--- config.mk ---
export PLATFORM = ihp-sg13g2
export DESIGN_NAME = adder_result_stage
export DESIGN_NICKNAME = d
export VERILOG_FILES = /design/src/rtl/adder_pkg.sv /design/src/rtl/adder_flags.sv /design/src/rtl/adder_result_stage.sv
export SDC_FILE = /design/constraint.sdc
export NUM_CORES = 1
export LEC_CHECK = 0
export BUFFER_PORTS_ARGS = -buffer_cell sg13g2_buf_2
export CORE_MARGIN = 20
export CORE_UTILIZATION = 49
export CTS_CLUSTER_DIAMETER = 150
export CTS_CLUSTER_SIZE = 8
export DETAILED_ROUTE_END_ITERATION = 12
export MAX_ROUTING_LAYER = Metal4
export PLACE_DENSITY = 0.81
export SLEW_MARGIN = 20
export SYNTH_ARGS = -nofsm -noshare
export SYNTH_HDL_FRONTEND = slang
export SYNTH_SLANG_ARGS = --single-unit
--- constraint.sdc ---
create_clock -name clk -period 0.9 [get_ports clk]
set_input_delay 0.09 -clock clk [delete_from_list [all_inputs] [get_ports clk]]
set_output_delay 0.09 -clock clk [all_outputs]
set_load 0.02 [all_outputs]
--- src/rtl/adder_pkg.sv ---
// ============================================================================
// Module      : adder_pkg
// Description : Shared state encoding and result record for the adder
//               result stage.
// Revision    : 1.0 - initial release
// ============================================================================
`default_nettype none

package adder_pkg;

    localparam int DATA_W = 8;

    typedef enum logic [1:0] {
        EMPTY = 2'd0,
        BUSY  = 2'd1,
        FULL  = 2'd2
    } state_t;

    typedef struct packed {
        logic [DATA_W-1:0] sum;
        logic              cout;
        logic              zero;
        logic              neg;
        logic              ovf;
    } res_t;

endpackage : adder_pkg

`default_nettype wire

--- src/rtl/adder_flags.sv ---
// ============================================================================
// Module      : adder_flags
// Description : Combinational status-flag derivation for one adder result.
// Revision    : 1.0 - initial release
// ============================================================================
`default_nettype none

module adder_flags
    import adder_pkg::*;
(
    input  logic [DATA_W-1:0] i_sum,
    input  logic              i_cout,
    input  logic              i_a_msb,
    input  logic              i_b_msb,
    output res_t              o_res
);

    // Overflow: operands share a sign that the sum does not.
    always_comb begin
        o_res.sum  = i_sum;
        o_res.cout = i_cout;
        o_res.zero = (i_sum == '0);
        o_res.neg  = i_sum[DATA_W-1];
        o_res.ovf  = (i_a_msb == i_b_msb) && (i_sum[DATA_W-1] != i_a_msb);
    end

endmodule : adder_flags

`default_nettype wire

--- src/rtl/adder_result_stage.sv ---
// ============================================================================
// Module      : adder_result_stage
// Description : Registered result stage behind the adder: flag capture,
//               2-entry skid buffer, delivered-result counter, sticky carry.
// Revision    : 1.0 - initial release
// ============================================================================
`default_nettype none

module adder_result_stage
    import adder_pkg::*;
#(
    parameter int N  = DATA_W,
    parameter int CW = 16
) (
    input  logic          clk,
    input  logic          rst,
    input  logic          clr,
    input  logic          in_valid,
    output logic          in_ready,
    input  logic          a_msb,
    input  logic          b_msb,
    input  logic [N-1:0]  sum,
    input  logic          cout,
    output logic          out_valid,
    input  logic          out_ready,
    output logic [N-1:0]  out_sum,
    output logic          out_cout,
    output logic          out_zero,
    output logic          out_neg,
    output logic          out_ovf,
    output logic [CW-1:0] count,
    output logic          sticky_cout
);

    state_t        r_state;
    state_t        w_state_nxt;
    logic          r_in_ready;
    res_t          r_main;
    res_t          r_skid;
    res_t          w_res;
    logic [CW-1:0] r_count;
    logic          r_sticky;

    logic          w_accept;
    logic          w_xfer;
    logic          w_load_main;
    logic          w_load_skid;
    logic          w_main_from_skid;

    adder_flags u_flags (
        .i_sum   (sum),
        .i_cout  (cout),
        .i_a_msb (a_msb),
        .i_b_msb (b_msb),
        .o_res   (w_res)
    );

    assign w_accept = in_valid && r_in_ready;
    assign w_xfer   = (r_state != EMPTY) && out_ready;

    always_comb begin
        w_state_nxt      = r_state;
        w_load_main      = 1'b0;
        w_load_skid      = 1'b0;
        w_main_from_skid = 1'b0;
        case (r_state)
            EMPTY: begin
                if (w_accept) begin
                    w_load_main = 1'b1;
                    w_state_nxt = BUSY;
                end
            end
            BUSY: begin
                if (w_accept && w_xfer) begin
                    w_load_main = 1'b1;
                end else if (w_accept) begin
                    w_load_skid = 1'b1;
                    w_state_nxt = FULL;
                end else if (w_xfer) begin
                    w_state_nxt = EMPTY;
                end
            end
            FULL: begin
                if (w_xfer) begin
                    w_main_from_skid = 1'b1;
                    w_state_nxt      = BUSY;
                end
            end
            default: begin
                w_state_nxt = EMPTY;
            end
        endcase
    end

    always_ff @(posedge clk or negedge rst) begin
        if (!rst) begin
            r_state    <= EMPTY;
            r_in_ready <= 1'b1;
            r_main     <= '0;
            r_skid     <= '0;
            r_count    <= '0;
            r_sticky   <= 1'b0;
        end else begin
            r_state    <= w_state_nxt;
            // Registered ready: the stage can take a result unless the skid is occupied.
            r_in_ready <= (w_state_nxt != FULL);
            if (w_load_main) begin
                r_main <= w_res;
            end else if (w_main_from_skid) begin
                r_main <= r_skid;
            end
            if (w_load_skid) begin
                r_skid <= w_res;
            end
            if (clr) begin
                r_count <= '0;
            end else if (w_xfer) begin
                r_count <= r_count + 1'b1;
            end
            // A new carry event outranks a coincident clear.
            if (w_accept && cout) begin
                r_sticky <= 1'b1;
            end else if (clr) begin
                r_sticky <= 1'b0;
            end
        end
    end

    assign in_ready    = r_in_ready;
    assign out_valid   = (r_state != EMPTY);
    assign out_sum     = r_main.sum;
    assign out_cout    = r_main.cout;
    assign out_zero    = r_main.zero;
    assign out_neg     = r_main.neg;
    assign out_ovf     = r_main.ovf;
    assign count       = r_count;
    assign sticky_cout = r_sticky;

endmodule : adder_result_stage

`default_nettype wire

* After elaboration in Yosys (flattened, before gate mapping)
Index checks and enable logic that the tools add are counted.
Storage, ports and cells: register bits after elaboration 44, latch bits 0, bits in writable memories 0, memory bits (read-only) 0, bits of input ports 16, output and inout port bits 31, word-level logic and storage cells 50, memories 0
Operators by class: add/subtract/negate cells 1, $mul 0, div/mod/pow operators 0, $lt $le $gt $ge 0, equality and inequality tests 5, shift operators 0, muxes and demuxes 19, bitwise operators 0, reduce and logical (&&, ||, !) cells 11
Operator list (number):
- 16-bit 2-to-1 mux | 2
- 12-bit 2-to-1 mux | 2
- 16-bit by 1-bit adder with 16-bit output, second input constant | 1
- 2-bit 2-to-1 mux | 5
- 8-bit logical NOT | 1
- 1-bit 2-to-1 mux | 8
- 2-bit nonzero test | 4
- 2-bit one-hot mux with 3 select lines | 1
- 1-bit logical AND | 5
- 2-bit by 1-bit equality test with 1-bit output, second input constant | 1
- 2-bit equality test, second input constant | 1
- 2-bit logical NOT | 1
- 2-bit != test, second input constant | 1
- 1-bit one-hot mux with 2 select lines | 1
- 1-bit equality test | 1
- 1-bit != test | 1

* Longest topological paths before layout
Gate-level depths: netlist of the first run.
depth in word-level cells 7, gate-level depth with buffers 6, depth with buffers taken out 5

* By module
A second synthesis of the first run with hierarchy kept.
Unflattened totals: cell total of the unflattened synthesis 206, area total of the unflattened synthesis 3809.8 um2
Modules (own cells, without submodules):
- adder_result_stage | instances 1, cells each 190, area an instance 3653.7 um2, seq. area each 2155.5 um2
- adder_flags | instances 1, cells each 16, area an instance 156.0 um2, seq. area each 0.0 um2

* Least setup slack after synthesis of the first run
OpenSTA, ideal clock, no wires.
path kind reg2reg, from register r_count[2], in the netlist count[2], to register r_count[15], in the netlist count[15], library setup time 0.118 ns, data arrival time 0.967 ns, required time 0.782 ns, path slack -0.185 ns, cell stages (with the launch flop) 6, path buffers 1, clock period less this slack 1.085 ns, path through dfrbpq_1 -> and4_1 -> and4_1 -> buf_8 -> nand4_1 -> mux2_1
On the way: cells in the longest elaborated chain, start to end 3
RTL lines:
- start: declaration | RTL line adder_result_stage.sv:41 | logic [CW-1:0] r_count;
- start signal: assignment | RTL line adder_result_stage.sv:118 | r_count <= r_count + 1'b1;
- 16-bit by 1-bit adder with 16-bit output | RTL line adder_result_stage.sv:118
- 16-bit 2-to-1 mux | RTL line adder_result_stage.sv:117 | end else if (w_xfer) begin
- 16-bit 2-to-1 mux | RTL line adder_result_stage.sv:115 | if (clr) begin
No other way between the ends. The select of a mux whose other input is x is not followed. A chain may end at the register's enable or synchronous reset.

* Final worst setup path of the first run
from register r_count[1], in the netlist count[1], to register r_count[14], in the netlist count[14]
The elaborated chain is that of the path after synthesis.

==> results of run 1 <==
[cell families (layout without fill, tap and decap cells)]
kind of cell | Yosys count | count (layout)
AOI/OAI and AO/OA | 33 | 33
xor gates and xnor gates | 8 | 8
buffers and inverters | 29 | 146
DFF | 42 | 42
muxes | 17 | 17
and+or+nand+nor | 64 | 64
[synthesized netlist by cell type]
cell type / count / area [sq um]
buf_1: 5 / 36.3
nand3_1: 5 / 45.4
a22oi_1: 10 / 108
o21ai_1: 16 / 145
dfrbpq_1: 42 / 2060
inv_1: 18 / 98.0
mux2_2: 1 / 20.0
buf_4: 3 / 43.5
a21oi_1: 6 / 54.4
and2_1: 1 / 9.07
nor4_1: 4 / 43.5
nor2_1: 18 / 131
buf_8: 2 / 47.2
nand2_1: 6 / 43.5
or4_1: 1 / 14.5
xor2_1: 2 / 29.0
nand2b_1: 5 / 45.4
inv_4: 1 / 10.9
or2_1: 2 / 18.1
nor2b_1: 5 / 45.4
xnor2_1: 6 / 87.1
and4_1: 2 / 29.0
and2_2: 1 / 10.9
mux2_1: 16 / 290
a21o_1: 1 / 12.7
nand3b_1: 3 / 38.1
nor2_2: 1 / 10.9
nand4_1: 6 / 65.3
nor3_2: 1 / 16.3
and4_2: 2 / 32.7
nor3_1: 1 / 9.07
[flip-flops by register name, indices dropped and copies added, names as in the netlist]
signal,flops
sticky_cout,1
r_state,2
out_zero,1
in_ready,1
out_ovf,1
out_cout,1
count,16
out_sum,8
r_skid,11
[metal layers]
layer	routed length (um)	share of wire	track usage	up-vias
Metal1	-	-	-	925
Metal2	4130	0.58	0.179	727
Metal3	2770	0.39	0.0889	41
Metal4	235	0.033	0	0
Metal5	0	0	-	-
[worst max-delay path, stage by stage, from the launching register on]
cell and delay (ns):
dfrbpq_2 0.20, and4_1 0.17, and4_1 0.17, buf_1 0.08, nand3_1 0.09, mux2_1 0.15
[stage by stage]
| step | hold WS [ns] | std cells | worst slack [ns] | TNS (ns) | power (mW) |
|---|---|---|---|---|---|
| after floorplan | 0.187 | 193 | -0.125 | -0.358 | 4.19 |
| after global placement | 0.281 | 286 | -0.0296 | -0.250 | 4.75 |
| after detailed placement | 0.281 | 286 | -0.0664 | -0.692 | 4.80 |
| after CTS | 0.0411 | 307 | -0.0528 | -0.675 | 5.69 |
| after global routing | 0.0321 | 310 | -0.102 | -1.98 | 5.95 |
| final | 0.0494 | 310 | -0.0692 | -0.419 | 5.69 |
[repair_timing]
item | 4_1_cts | 5_1_grt
hold buffers | 0 | 0
pin swaps | 10 | 10
resized for setup | 9 | 13
setup buffers | 5 | 4
endpoints found under the setup margin | 30 | 39
[final timing paths]
kind,to,cells after the start
setup / recovery,count[14],5
hold / removal,sticky_cout,3
setup reg to reg,count[14],5
hold reg to reg,sticky_cout,2
max in group asynchronous,sticky_cout,3
min in group asynchronous,count[3],1
[power by group]
group | switching, mW | internal (mW)
registers | 0.173 | 3.25
logic | 0.732 | 0.707
clock network | 0.430 | 0.400
[layout make-up]
class	instances	area, sq um	area share
clock buffer	10	138	0.0290
clock inverter	6	32.7	0.00686
inverter	19	109	0.0229
multi-input combinational	122	1410	0.297
sequential	42	2080	0.437
timing repair buffer	111	991	0.208
==> impl_metrics.tcl, run 1 <==
set metrics [dict create \
    outcome "complete, but fails checks" \
    violations "negative setup slack" \
    layout_min_cycle_time_ns 0.969 \
    grt_pass1_wl_um 11000 \
    port_buffers 46 \
    crit_path_end_kind "flop" \
    nNetsFinal 321 \
    fin_worst_skew_ns 0.00776 \
    crit_type "reg -> reg" \
    drive_above_1_share 0.345 \
    grt_usage 0.0893 \
    synth_area_per_cell_sq_um 18.9 \
    syn_to_final_growth_pct 30.5 \
    core_area_sq_mm 0.00715 \
    drt_first_iter_violations 59 \
    die_area_sq_mm 0.0159 \
    setup_violations 17 \
    finalWirelength_um 7130 \
    synthSimpleGateAreaFrac 0.167 \
    min_period_over_period 1.08 \
    worst_pin_slew_ns 0.201 \
    synth_comb_area_leader "simple AND/OR/NAND/NOR gates" \
    slew_viol_final 0 \
    r2r_setup_slack_ns -0.07 \
    tapCellCount 0 \
    ys_warn_count 1 \
    ir_drop_mv 6.43 \
    io_pins 47 \
    cts_tree "built" \
    layout_common_cells "buf_2 (63), buf_1 (43), dfrbpq_1 (30)" \
    max_freq_ghz 1.03 \
    placed_cell_area_sq_mm 0.00445 \
    layout_commonest_cell "buf_2" \
    synthCells 193 \
    path_clk_slew_ns 0.04 \
    dieWidth_um 126 \
    startpoint_type "flop" \
    synth_xor_area_frac 0.0318 \
    hold_class "in -> reg" \
    ys_seq_elements 42 \
    hpwl_um 5500 \
    die_y_um 126 \
    vias 1693 \
    seq_area_frac_synth 0.564 \
    fin_area_sq_mm 0.00476 \
    antenna_found_initial 0 \
    fillerInstances 337 \
    grt_pass1_vias 1745 \
    drcViolationCount 0 \
    routabilityCongestion 0.601 \
    rsz0062_at_grt "yes" \
    clock-sinks 42 \
    gr-total-overflow 0 \
    muxShareOfSynthArea 0.0850 \
    max_cap_violations 0 \
    start_util 0.511 \
    numCtsBuffers 9 \
    arrival_ns 1.08 \
    num_rows 22 \
    cp_max_fo 3 \
    clockBufferDepth 2 \
    slew_headroom 0.920 \
    worst_skew_pair.late_latency_ns 0.23 \
    grt_max_degree 9 \
    hold_viol 0 \
    cts_max_level 3 \
    ant_nets 0 \
    syn_nets 209 \
    root_buffer "buf_4" \
    post_synth_num_cell_types 31 \
    dr.pass1.iters 4 \
    r2r_start "count[1]" \
    critPathLaunch "count[1]" \
    worst_slack_ns -0.0692 \
    wl_per_cell_um 23.0 \
    cp_data_required_time_ns 1.01 \
    synth_compound_area_frac 0.0879 \
    final_util 0.667 \
    cellPowerDensity_mw_per_mm2 1190 \
    vias_per_cell 5.46 \
    p_leak_nw 181 \
    antenna_cells 0 \
    netlist_area_sq_mm 0.00365 \
    min-delay-start "cout" \
    drv_fanout 0 \
]
(Power assumes the default switching activity.)
==> run 2: changes to the inputs <==
--- a/config.mk
+++ b/config.mk
@@ -8,6 +8,7 @@
 export BUFFER_PORTS_ARGS = -buffer_cell sg13g2_buf_2
 export CORE_MARGIN = 20
 export CORE_UTILIZATION = 49
+export CTS_BUF_LIST = sg13g2_buf_16
 export CTS_CLUSTER_DIAMETER = 150
 export CTS_CLUSTER_SIZE = 8
 export DETAILED_ROUTE_END_ITERATION = 12
==> impl_metrics.tcl, run 2 (synthesis results as in run 1) <==
set metrics [dict create \
    outcome "complete, but fails checks" \
    violations "negative setup slack" \
    largest_register_ffs 16 \
    fillerInstances 305 \
    fin_tns_setup_ns -1.02 \
    clock-sinks 42 \
    max_freq_ghz 1.01 \
    gr-usage-metal4 0.00180 \
    die_area_sq_mm 0.0159 \
    core_area_sq_mm 0.00715 \
    p_leak_nw 172 \
    root_buffer "buf_16" \
    hold_class "in -> reg" \
    combinationalPowerShare 0.224 \
    fin_cells 312 \
    layout_min_cycle_time_ns 0.988 \
    clkPwrFrac 0.293 \
    max_cap_violations 0 \
    drt_first_iter_violations 96 \
    grt_max_degree 9 \
    grt_pass1_wl_um 11500 \
    nNetsFinal 323 \
    setup_violations 29 \
    p_switching_mw 1.56 \
    power.share.switching 0.220 \
    cts_tree "built" \
    hold_viol 0 \
    internal_power_mw 5.54 \
    ir_drop_mv 7.08 \
    gr-total-overflow 0 \
    use_metal2 0.185 \
    dpl.cell_count 286 \
    start_util 0.511 \
    multi_input_area_sq_mm 0.00140 \
    clockBufferDepth 2 \
    grt_usage 0.0923 \
    grt_pass1_vias 1803 \
    port_buffers 46 \
    cts_max_level 3 \
    regArea_sq_mm 0.00208 \
    worst_pin_slew_ns 0.201 \
    slowest_stage "and4_2" \
    drv_fanout 0 \
    drcViolationCount 0 \
    cellPowerDensity_mw_per_mm2 1390 \
    path_clk_slew_ns 0.02 \
    arrival_ns 1.03 \
    crit_path_end_kind "flop" \
    vias 1799 \
    die_y_um 126 \
    io_pins 47 \
    pre_cts_ws_ns -0.0664 \
    ant_nets 0 \
    tapCellCount 0 \
    rsz0062_at_grt "yes" \
    cp_max_fo 3 \
    antenna_found_initial 0 \
    slew_headroom 0.920 \
    finalWirelength_um 7860 \
    routabilityCongestion 0.601 \
    syn_to_final_growth_pct 40.5 \
    dieWidth_um 126 \
    layout_commonest_cell "buf_2" \
    min_period_over_period 1.10 \
    num_rows 22 \
    hpwl_um 5500 \
    seq_power_share 0.483 \
    startpoint_type "flop" \
    wl_per_cell_um 25.2 \
    antenna_cells 0 \
    worst_skew_pair.late_latency_ns 0.16 \
    dr.pass1.iters 4 \
    layout_common_cells "buf_2 (60), buf_1 (42), dfrbpq_1 (30)" \
    fin_worst_skew_ns 0.00164 \
    numCtsBuffers 9 \
    fin_hold_ws_ns 0.122 \
    worst_slack_ns -0.0881 \
    cp_slowest_stage_delay_ns 0.21 \
    cp_top_family "simple AND/OR/NAND/NOR gates" \
    crit_path_cell_trace "and4_1 > and4_2 > nand4_1 > mux2_1" \
    vias_per_cell 5.77 \
    crit_type "reg -> reg" \
    cts_hold_buf 0 \
    grtUsagemetal3 0.0907 \
    cp_data_required_time_ns 0.94 \
    drive_above_1_share 0.346 \
    slew_viol_final 0 \
    critPathBufInv 0 \
    busiest_layer "Metal2" \
]
-- run 2: stage by stage --
stage / cell area, sq um / power (mW) / utilization
finish: 5130 / 7.11 / 0.717
global route: 5130 / 7.37 / 0.717
CTS: 4980 / 6.99 / 0.696
detailed placement: 4450 / 4.80 / 0.623
global placement: 4450 / 4.75 / 0.623
floorplan: 3680 / 4.19 / -
-- run 2: tightest hold or removal path: stages --
cell and delay (ns):
buf_2 0.07, inv_1 0.03, o21ai_1 0.05
-- run 2: power groups by stage --
stage                     clock (mW)  combinational [mW]  sequential [mW]
after global routing            2.18                1.71             3.48
after global placement             0                1.32             3.43
after floorplan                    0               0.621             3.57
after detailed placement           0                1.36             3.44
final                           2.08                1.59             3.44
after CTS                       2.10                1.47             3.43
-- run 2: cell type report --
cell class / count / share of cell area
clock inverters: 7 / 0.00743
inverters: 19 / 0.0212
repair buffers: 113 / 0.213
clock buffers: 9 / 0.0796
multi-input cells: 122 / 0.273
flip-flops and latches: 42 / 0.406
-- run 2: repair_timing --
item,in CTS,in global routing
setup endpoints to repair,28,35
setup buffers,5,5
gates resized for setup,9,19
pin swaps,12,16
-- run 2: per-layer routing --
layer / vias to the layer above / wire length [um]
Metal1: 936 / -
Metal2: 819 / 4670
Metal3: 44 / 2940
Metal4: 0 / 256
Metal5: - / 0
-- run 2: final timing paths --
kind | from | endpoint | slack (ns) | cells after the start
max in group asynchronous | rst | out_cout | 0.42 | 3
min in group asynchronous | rst | count[3] | 0.18 | 1
worst max register to register | count[1] | count[15] | -0.09 | 4
worst min register to register | sticky_cout | sticky_cout | 0.29 | 2
worst min-delay path | cout | sticky_cout | 0.12 | 3
worst max-delay path | count[1] | count[15] | -0.09 | 4
==> run 3: changes to the inputs <==
--- a/config.mk
+++ b/config.mk
@@ -12,7 +12,6 @@
 export CTS_CLUSTER_DIAMETER = 150
 export CTS_CLUSTER_SIZE = 8
 export DETAILED_ROUTE_END_ITERATION = 12
-export MAX_ROUTING_LAYER = Metal4
 export PLACE_DENSITY = 0.81
 export SLEW_MARGIN = 20
 export SYNTH_ARGS = -nofsm -noshare
==> impl_metrics.tcl, run 3 (synthesis results as in run 1) <==
set metrics [dict create \
    ant_nets 0 \
    drive_above_1_share 0.347 \
    cts_hold_buf 0 \
    dpl.cell_count 286 \
    grt_usage 0.0662 \
    largest_register_ffs 16 \
    setup_violations 27 \
    antenna_cells 0 \
    tapCellCount 0 \
    die_area_sq_mm 0.0159 \
    numCtsBuffers 9 \
    min_period_over_period 1.11 \
    hpwl_um 5500 \
    layout_common_cells "buf_2 (60), buf_1 (41), dfrbpq_1 (30)" \
    rsz0062_at_grt "yes" \
    ir_drop_mv 7.14 \
    antenna_found_initial 0 \
    num_rows 22 \
    fin_worst_skew_ns 0.00221 \
    outcome "complete, but fails checks" \
    final_util 0.716 \
    dieWidth_um 126 \
    drcViolationCount 0 \
    cp_max_fo 3 \
    grt_pass1_wl_um 11500 \
    slew_headroom 0.920 \
    wl_metal2_um 4470 \
    hold_class "in -> reg" \
    max_cap_violations 0 \
    drv_fanout 0 \
    cts_tree "built" \
    layout_commonest_cell "buf_2" \
    layout_min_cycle_time_ns 0.995 \
    wl_metal4_um 371 \
    top_layer_used "Metal4" \
    gr-total-overflow 0 \
    cp_data_required_time_ns 0.94 \
    worst_slack_ns -0.0948 \
    start_util 0.511 \
    wl_per_cell_um 24.8 \
    nNetsFinal 322 \
    grt_max_degree 9 \
    die_y_um 126 \
    r2r_setup_slack_ns -0.09 \
    cellPowerDensity_mw_per_mm2 1390 \
    fin_cells 311 \
    root_buffer "buf_16" \
    dr.pass1.iters 4 \
    worst_skew_pair.late_latency_ns 0.16 \
    p_leak_nw 172 \
    routabilityCongestion 0.487 \
    max_freq_ghz 1.01 \
    clockBufferDepth 2 \
    port_buffers 46 \
    grt_pass1_vias 1794 \
    io_pins 47 \
    startpoint_type "flop" \
    clock-sinks 42 \
    vias 1775 \
    finalWirelength_um 7730 \
    arrival_ns 1.04 \
    slew_viol_final 0 \
    cts_max_level 3 \
    worst_pin_slew_ns 0.201 \
    hold_viol 0 \
    crit_type "reg -> reg" \
    violations "negative setup slack" \
    vias_per_cell 5.71 \
    drt_first_iter_violations 87 \
    core_area_sq_mm 0.00715 \
    path_clk_slew_ns 0.02 \
    dr_wl_metal3_um 2890 \
    syn_to_final_growth_pct 40.3 \
    crit_path_end_kind "flop" \
]
run 3: cell types whose count changed in the layout (fill, tap and decap cells not counted):
cell,previous run,this run
buf_1,42,41
run 3: cell type report:
| type | count | area [sq um] |
|---|---|---|
| Clock buffer | 9 | 408 |
| Clock inverter | 7 | 38.1 |
| Fill cell | 306 | 2030 |
| Inverter | 19 | 109 |
| Multi-Input combinational cell | 122 | 1400 |
| Sequential cell | 42 | 2080 |
| Timing Repair Buffer | 112 | 1080 |
run 3: per-stage QoR:
step           hold slack [ns]  power, mW  setup WS, ns  cell area (sq um)  TNS (ns)
2_1_floorplan            0.187       4.19        -0.125               3680    -0.358
3_3_place_gp             0.281       4.75       -0.0296               4450    -0.250
3_5_place_dp             0.281       4.80       -0.0664               4450    -0.692
4_1_cts                  0.116       6.99       -0.0403               4980    -0.263
5_1_grt                  0.125       7.36        -0.135               5120     -2.42
6_report                 0.123       7.10       -0.0948               5120    -0.911
run 3: metal layers:
layer,up-vias,track usage
Metal1,934,-
Metal2,792,0.186
Metal3,49,0.0900
Metal4,0,0.00180
Metal5,-,0
run 3: critical path, stage by stage (launching register included):
cell and delay [ns]:
dfrbpq_2 0.19, and4_1 0.17, and4_2 0.21, nand4_1 0.15
mux2_1 0.16
run 3: power by group:
| part | switching [mW] | internal (mW) |
|---|---|---|
| clock network | 0.605 | 1.47 |
| logic | 0.776 | 0.808 |
| registers | 0.174 | 3.26 |
| total | 1.55 | 5.54 |
run 3: worst paths after layout:
path | start | to | cells past startpoint
max | count[1] | count[15] | 4
min | cout | sticky_cout | 3
max reg2reg | count[1] | count[15] | 4
min reg2reg | sticky_cout | sticky_cout | 2
max in group asynchronous | rst | out_cout | 3
min in group asynchronous | rst | count[3] | 1
run 3: what timing repair did:
| action | 4_1_cts | 5_1_grt |
|---|---|---|
| resized for setup | 9 | 19 |
| pin swaps | 12 | 16 |
| setup endpoints to repair | 28 | 35 |
| setup buffers | 5 | 4 |
